File: config.mk
export PLATFORM = asap7
export DESIGN_NAME = shift_request_sequencer
export DESIGN_NICKNAME = d
export VERILOG_FILES = /design/src/rtl/shift_request_sequencer.sv
export SDC_FILE = /design/constraint.sdc
export NUM_CORES = 1
export LEC_CHECK = 0
export ABC_CLOCK_PERIOD_IN_PS = 170
export BUFFER_PORTS_ARGS = -buffer_cell BUFx2_ASAP7_75t_R
export CAP_MARGIN = 10
export CORE_MARGIN = 0.5
export CORE_UTILIZATION = 35
export CORNER = BC
export CTS_BUF_LIST = BUFx8_ASAP7_75t_R
export DETAILED_ROUTE_END_ITERATION = 10
export PLACE_DENSITY = 0.67
export SLEW_MARGIN = 0
export SYNTH_ARGS = -nofsm -noshare
export SYNTH_HDL_FRONTEND = slang
export SYNTH_SLANG_ARGS = --single-unit
File: constraint.sdc
# times in ps, capacitances in fF
create_clock -name clk -period 170 [get_ports clk]
set_input_delay 34 -clock clk [delete_from_list [all_inputs] [get_ports clk]]
set_output_delay 34 -clock clk [all_outputs]
set_load 0.5 [all_outputs]
File: src/rtl/shift_request_sequencer.sv
// Sequential front-end for an 8-bit combinational barrel shifter: splits a 0..31 left shift
// into passes of at most 7, feeding the shifter output back as the next pass input.
module shift_request_sequencer #(
  parameter int DATA_W   = 8,
  parameter int AMT_W    = 5,
  parameter int MAX_STEP = 7
) (
  input  logic              clk,
  input  logic              rst_n,
  input  logic              in_valid,
  output logic              in_ready,
  input  logic [DATA_W-1:0] in_data,
  input  logic [AMT_W-1:0]  in_amt,
  output logic [DATA_W-1:0] sh_x,
  output logic [2:0]        sh_y,
  input  logic [DATA_W-1:0] sh_z,
  output logic              out_valid,
  input  logic              out_ready,
  output logic [DATA_W-1:0] out_data,
  output logic              busy
);

  typedef enum logic [1:0] {IDLE, RUN, DONE} state_t;

  state_t            state_q;
  logic [DATA_W-1:0] acc_q;
  logic [AMT_W-1:0]  rem_q;
  logic [DATA_W-1:0] outData_q;
  logic              outValid_q;

  logic [2:0]        step;
  logic              lastPass;

  // Each pass shifts by the largest amount the shifter can do; the final pass takes the remainder.
  always_comb begin
    lastPass = (rem_q <= AMT_W'(MAX_STEP));
    step     = lastPass ? rem_q[2:0] : 3'(MAX_STEP);
  end

  assign in_ready  = (state_q == IDLE);
  assign busy      = (state_q != IDLE);
  assign sh_x      = (state_q == RUN) ? acc_q : '0;
  assign sh_y      = (state_q == RUN) ? step  : 3'd0;
  assign out_valid = outValid_q;
  assign out_data  = outData_q;

  always_ff @(posedge clk or negedge rst_n) begin
    if (!rst_n) begin
      state_q    <= IDLE;
      acc_q      <= '0;
      rem_q      <= '0;
      outData_q  <= '0;
      outValid_q <= 1'b0;
    end else begin
      case (state_q)
        IDLE: begin
          if (in_valid) begin
            acc_q   <= in_data;
            rem_q   <= in_amt;
            state_q <= RUN;
          end
        end
        RUN: begin
          acc_q <= sh_z;
          rem_q <= rem_q - AMT_W'(step);
          if (lastPass) begin
            outData_q  <= sh_z;
            outValid_q <= 1'b1;
            state_q    <= DONE;
          end
        end
        DONE: begin
          // Result stays put until the consumer takes it; no new request meanwhile.
          if (out_ready) begin
            outValid_q <= 1'b0;
            state_q    <= IDLE;
          end
        end
        default: state_q <= IDLE;
      endcase
    end
  end

endmodule
==> results.sh, run 1 <==
export IMPL_num_vias=1566
export IMPL_detail_route_first_pass_iterations=3
export IMPL_tns_ps=-242
export IMPL_pin_count=47
export IMPL_global_route_peak_usage_layer="M2"
export IMPL_grt_overflow_total=0
export IMPL_synth_seq_area_share_pct=47.1
export IMPL_grt_max_degree=25
export IMPL_routabilityCongestion=0.548
export IMPL_post_route_util_pct=51.7
export IMPL_dpl_instance_area_um2=25.3
export IMPL_syn_inst=142
export IMPL_die_h_um=8.43
export IMPL_fin_crit_sh_pct=111
export IMPL_clk_pin_slew_ps=14
export IMPL_ys_flop_type="DFFASRHQNx1"
export IMPL_regToRegSetupSlack_ps=-7
export IMPL_finalHoldViolations=0
export IMPL_drc=0
export IMPL_ir_worst_vdd_uv=11500
export IMPL_worstMarginPinSlew_ps=77.6
export IMPL_syn_to_final_growth_pct=43.3
export IMPL_grt_pass1_wl_um=619
export IMPL_crit_path_max_incr_delay_ps=53
export IMPL_ys_ff_latch=24
export IMPL_finalSetupViolations=23
export IMPL_m3_usage_pct=13.0
export IMPL_rsz0062_at_grt="yes"
export IMPL_grt_use_total_pct=6.90
export IMPL_worstSetupEndpointType="output port"
export IMPL_use_m4_pct=1.56
export IMPL_synth_compound_area_share_pct=22.2
export IMPL_synth_comb_area_leader="compound AO/OA/AOI/OAI gates"
export IMPL_hold_ws_ps=8.26
export IMPL_yosysUniqueCellTypes=23
export IMPL_cp_start_kind="flip-flop"
export IMPL_rr_endpoint="out_data[2]$_DFFE_PN0P_"
export IMPL_ys_warn_count=1
export IMPL_fillers=301
export IMPL_synth_xor_area_share_pct=0
export IMPL_h_tree_depth=1
export IMPL_clock_skew_ps=1.59
export IMPL_critPathKind="flip-flop to output port"
export IMPL_p_leak_nw=14.2
export IMPL_start_util_pct=36.1
export IMPL_cts_root_buf="BUFx8"
export IMPL_synth_simple_area_share_pct=22.0
export IMPL_slew_headroom_pct=75.7
export IMPL_reg2reg_depth=5
export IMPL_drt_iter0_markers=25
export IMPL_dieArea_um2=71.0
export IMPL_final_nets=251
export IMPL_wl_per_cell_um=1.39
export IMPL_synth_fa_ha_area_share_pct=0
export IMPL_syn_avg_cell_area_um2=0.136
export IMPL_async_reset_ff_share_pct=100
export IMPL_cts_tree="done"
export IMPL_core_area_um2=53.5
export IMPL_status="finished, violations left"
export IMPL_fin_ws_ps=-17.9
export IMPL_insertion_delay_ps=35
export IMPL_cts_hold_buf=0
export IMPL_violations="negative setup slack"
export IMPL_power_density_nw_per_um2=52600
export IMPL_die_width_um=8.43
export IMPL_portBuffers=46
export IMPL_numCtsBuffers=3
export IMPL_grt_pass1_vias=1540
export IMPL_synth_area_um2=19.3
export IMPL_via_per_inst=5.61
export IMPL_endpoint="sh_y[1]"
export IMPL_cp_data_arrival_time_ps=154
export IMPL_clockBufferDepth=2
export IMPL_grt_use_m2_pct=17.0
export IMPL_reg2reg_from="state_q[0]$_DFFE_PN0P_"
export IMPL_ant_nets=0
export IMPL_row_count=27
export IMPL_hp_class="primary input to asynchronous set/reset pin"
export IMPL_min_period_ps=188
export IMPL_stdcell_count=279
export IMPL_path_cells="INVx5, NAND2x2, AO21x2, OAI21x1, BUFx3"
export IMPL_cp_required_ps=136
export IMPL_diodes=0
export IMPL_dp_cells=265
export IMPL_cts_num_sinks=24
export IMPL_wl_um=388
export IMPL_design_area_um2=27.7
export IMPL_crit_fanout=3
export IMPL_dp_final_hpwl_um=284
export IMPL_drive_gt1_share_pct=44.9
export IMPL_slowest_stage="DFFASRHQNx1"
export IMPL_max_freq_ghz=5.32
export IMPL_cap_viol_max_count=0
export IMPL_setup_worst_path_start="state_q[0]$_DFFE_PN0P_"
export IMPL_finalMaxSlewViolations=0
==> final cells by class <==
class,instances,area (um^2),share of cell area (%)
Clock buffer,3,0.525,1.90
Clock inverter,1,0.0729,0.264
Inverter,19,0.933,3.37
Multi-Input combinational cell,90,8.95,32.4
Sequential cell,24,9.10,32.9
Tap cell,54,1.57,5.69
Tie cell,24,1.05,3.80
Timing Repair Buffer,64,5.45,19.7
==> sequential cells by signal, indices dropped and copies added, names as in the netlist <==
| register | count |
|---|---|
| state_q | 2 |
| out_valid | 1 |
| rem_q | 5 |
| out_data | 8 |
| acc_q | 8 |
==> cells in the mapped netlist (3+ instances only) <==
| cell type | instances | area [um^2] |
|---|---|---|
| BUFx2 | 3 | 0.219 |
| OR3x1 | 4 | 0.350 |
| DFFASRHQNx1 | 24 | 9.10 |
| AND4x1 | 3 | 0.306 |
| OAI21x1 | 5 | 0.583 |
| AND2x2 | 9 | 0.787 |
| NOR2x1 | 9 | 0.787 |
| BUFx3 | 4 | 0.350 |
| NAND2x1 | 11 | 0.962 |
| AND3x1 | 10 | 0.875 |
| INVx1 | 17 | 0.744 |
| OA21x2 | 10 | 1.02 |
| AO21x1 | 21 | 1.84 |
==> worst min path at each step <==
stage                       startpoint                       to  depth (start not counted)
2_1_floorplan                    rst_n     acc_q[0]$_DFFE_PN0P_                          0
3_3_place_gp                     rst_n     rem_q[1]$_DFFE_PN0P_                          1
3_5_place_dp   out_data[0]$_DFFE_PN0P_  out_data[0]$_DFFE_PN0P_                          2
4_1_cts                          rst_n     rem_q[2]$_DFFE_PN0P_                          1
5_1_grt                          rst_n     rem_q[2]$_DFFE_PN0P_                          1
6_report                         rst_n     rem_q[1]$_DFFE_PN0P_                          1
==> worst max-delay path: cells and delay by family (launching register included) <==
kind	cells	cell delay [ps]
flops	1	53
compound gates	2	32
buf+inv	2	24
simple gates	1	9
==> cell usage in the layout, fill, tap and decap left out, types with 4 or more instances in the layout <==
cell | synthesis | layout
INVx1 | 17 | 16
OAI21x1 | 5 | 5
TIEHIx1 | 1 | 24
NAND2x1 | 11 | 8
OA21x2 | 10 | 10
BUFx2 | 3 | 34
AND2x2 | 9 | 9
AND3x1 | 10 | 9
BUFx6f | 1 | 6
NOR2x1 | 9 | 7
AO21x1 | 21 | 20
BUFx3 | 4 | 24
DFFASRHQNx1 | 24 | 24
OR3x1 | 4 | 4
==> report_power, final <==
group          switching (mW)  internal (mW)
sequential             0.0838          0.364
combinational           0.370          0.484
clock                  0.0703         0.0834
==> metal layers <==
metal,vias to the layer above,wire length (um),part of all wire [%]
M1,612,-,-
M2,837,159,41
M3,90,183,47
M4,27,32,8.2
M5,0,14,3.6
M6,0,0,0
M7,-,0,0
==> cells by family (layout without fill, tap and decap cells) <==
logic type	count (synthesis)	count (layout)
AOI/OAI and AO/OA	42	42
buffers and inverters	27	87
other	1	24
and+or+nand+nor	48	48
DFF	24	24
==> through the flow <==
stage	power [mW]	setup WS, ps
2_1_floorplan	0.991	0.996
3_3_place_gp	1.18	9.72
3_5_place_dp	1.18	8.59
4_1_cts	1.43	-17.7
5_1_grt	1.51	-22.5
6_report	1.46	-17.9
==> timing repair <==
| action | CTS | global route |
|---|---|---|
| resized for setup | 24 | 5 |
| hold endpoints to repair | 0 | 0 |
| setup buffers | 8 | 3 |
| gates cloned | 0 | 1 |
| pin swaps | 3 | 3 |
| setup endpoints to repair | 13 | 26 |
No activity file was read; power rests on OpenSTA's default activity.
==> inputs of run 2 (changes only) <==
--- a/config.mk
+++ b/config.mk
@@ -14,6 +14,7 @@
 export CTS_BUF_LIST = BUFx8_ASAP7_75t_R
 export DETAILED_ROUTE_END_ITERATION = 10
 export PLACE_DENSITY = 0.67
+export SKIP_LAST_GASP = 1
 export SLEW_MARGIN = 0
 export SYNTH_ARGS = -nofsm -noshare
 export SYNTH_HDL_FRONTEND = slang
==> results.sh, run 2 (synthesis gave the netlist of run 1 again) <==
export IMPL_cap_viol_max_count=0
export IMPL_detail_route_first_pass_iterations=4
export IMPL_setup_worst_path_start="state_q[0]$_DFFE_PN0P_"
export IMPL_insertion_delay_ps=35
export IMPL_grt_overflow_total=0
export IMPL_cp_data_arrival_time_ps=154
export IMPL_via_per_inst=5.55
export IMPL_routabilityCongestion=0.548
export IMPL_pin_count=47
export IMPL_grt_pass1_wl_um=617
export IMPL_dieArea_um2=71.0
export IMPL_grt_pass1_vias=1526
export IMPL_status="finished, violations left"
export IMPL_violations="negative setup slack"
export IMPL_crit_fanout=3
export IMPL_syn_to_final_growth_pct=42.1
export IMPL_cp_required_ps=136
export IMPL_die_width_um=8.43
export IMPL_worstSetupEndpointType="output port"
export IMPL_slew_headroom_pct=75.8
export IMPL_start_util_pct=36.1
export IMPL_final_cell_mix="39 x BUFx2, 24 x DFFASRHQNx1, 24 x TIEHIx1"
export IMPL_worstMarginPinSlew_ps=77.5
export IMPL_finalMaxSlewViolations=0
export IMPL_portBuffers=46
export IMPL_ir_worst_vdd_uv=11700
export IMPL_max_freq_ghz=5.31
export IMPL_critPathKind="flip-flop to output port"
export IMPL_ant_nets=0
export IMPL_cts_tree="done"
export IMPL_finalHoldViolations=0
export IMPL_hold_ws_ps=8.69
export IMPL_min_period_ps=188
export IMPL_cts_root_buf="BUFx8"
export IMPL_grt_max_degree=25
export IMPL_reg2reg_from="state_q[0]$_DFFE_PN0P_"
export IMPL_dp_final_hpwl_um=284
export IMPL_row_count=27
export IMPL_power_density_nw_per_um2=52300
export IMPL_hp_class="primary input to asynchronous set/reset pin"
export IMPL_fin_ws_ps=-18.2
export IMPL_cts_num_sinks=24
export IMPL_p_leak_nw=14.0
export IMPL_reg2reg_depth=5
export IMPL_fin_crit_sh_pct=111
export IMPL_wl_per_cell_um=1.38
export IMPL_rsz0062_at_grt="yes"
export IMPL_h_tree_depth=1
export IMPL_diodes=0
export IMPL_numCtsBuffers=3
export IMPL_die_h_um=8.43
export IMPL_cp_start_kind="flip-flop"
export IMPL_drt_iter0_markers=8
export IMPL_clk_pin_slew_ps=14
export IMPL_num_vias=1542
export IMPL_clock_skew_ps=1.67
export IMPL_pre_cts_slack_ps=8.59
export IMPL_wl_um=385
export IMPL_fillers=308
export IMPL_layout_commonest_cell="BUFx2"
export IMPL_finalSetupViolations=31
export IMPL_grt_use_total_pct=6.85
export IMPL_cts_hold_buf=0
export IMPL_drc=0
export IMPL_core_area_um2=53.5
export IMPL_final_nets=250
export IMPL_drive_gt1_share_pct=44.2
export IMPL_clockBufferDepth=2
## run 2: worst paths after layout
path                                           endpoint  slack (ps)
max in group asynchronous       out_data[2]$_DFFE_PN0P_         145
worst min register to register  out_data[1]$_DFFE_PN0P_          48
min in group clk                   rem_q[4]$_DFFE_PN0P_          13
worst max-delay path                            sh_y[1]         -18
worst max register to register  out_data[2]$_DFFE_PN0P_          -8
worst min-delay path               rem_q[1]$_DFFE_PN0P_           9
## run 2: area by class of cell
class                      count  area, um^2  area share (%)
clock buffer                   3       0.525            1.91
inverter                      19       0.933            3.40
tie                           24        1.05            3.83
sequential                    24        9.10            33.2
tap                           54        1.57            5.74
timing repair buffer          63        5.29            19.3
clock inverter                 1      0.0729           0.266
multi-input combinational     90        8.89            32.4
## run 2: metal layers
metal	vias up	wire length, um	track usage, %
M1	610	-	-
M2	819	158	17.1
M3	85	181	12.7
M4	28	30	1.62
M5	0	15	2.20
M6	0	0	0
M7	-	0	0
## run 2: per-stage QoR
stage          setup TNS (ps)  utilization [%]  area (um^2)  power (mW)  std cells
6_report                 -289             51.3         27.4        1.44        278
2_1_floorplan               0                -         20.3       0.991        165
3_5_place_dp                0             47.3         25.3        1.18        265
3_3_place_gp                0             47.3         25.3        1.18        265
5_1_grt                  -421             51.3         27.4        1.49        278
4_1_cts                  -234             50.2         26.9        1.40        276
## run 2: timing repair
| item | in CTS | in global routing |
|---|---|---|
| setup buffers | 8 | 2 |
| gates resized for setup | 14 | 8 |
| pin swaps | 1 | 4 |
| setup endpoints to repair | 13 | 25 |
## run 2: worst max-delay path, cell delays in order, from the launching register on
cell and delay [ps]:
DFFASRHQNx1 53, INVx5 10, NAND2x2 9, AO21x2 25, OAI21x1 7, BUFx3 14
## run 2: power breakdown
group	leakage (nW)	internal, mW	switching, mW
clock network	0.506	0.0834	0.0717
registers	2.79	0.365	0.0818
logic	10.7	0.468	0.366
total	14.0	0.916	0.519
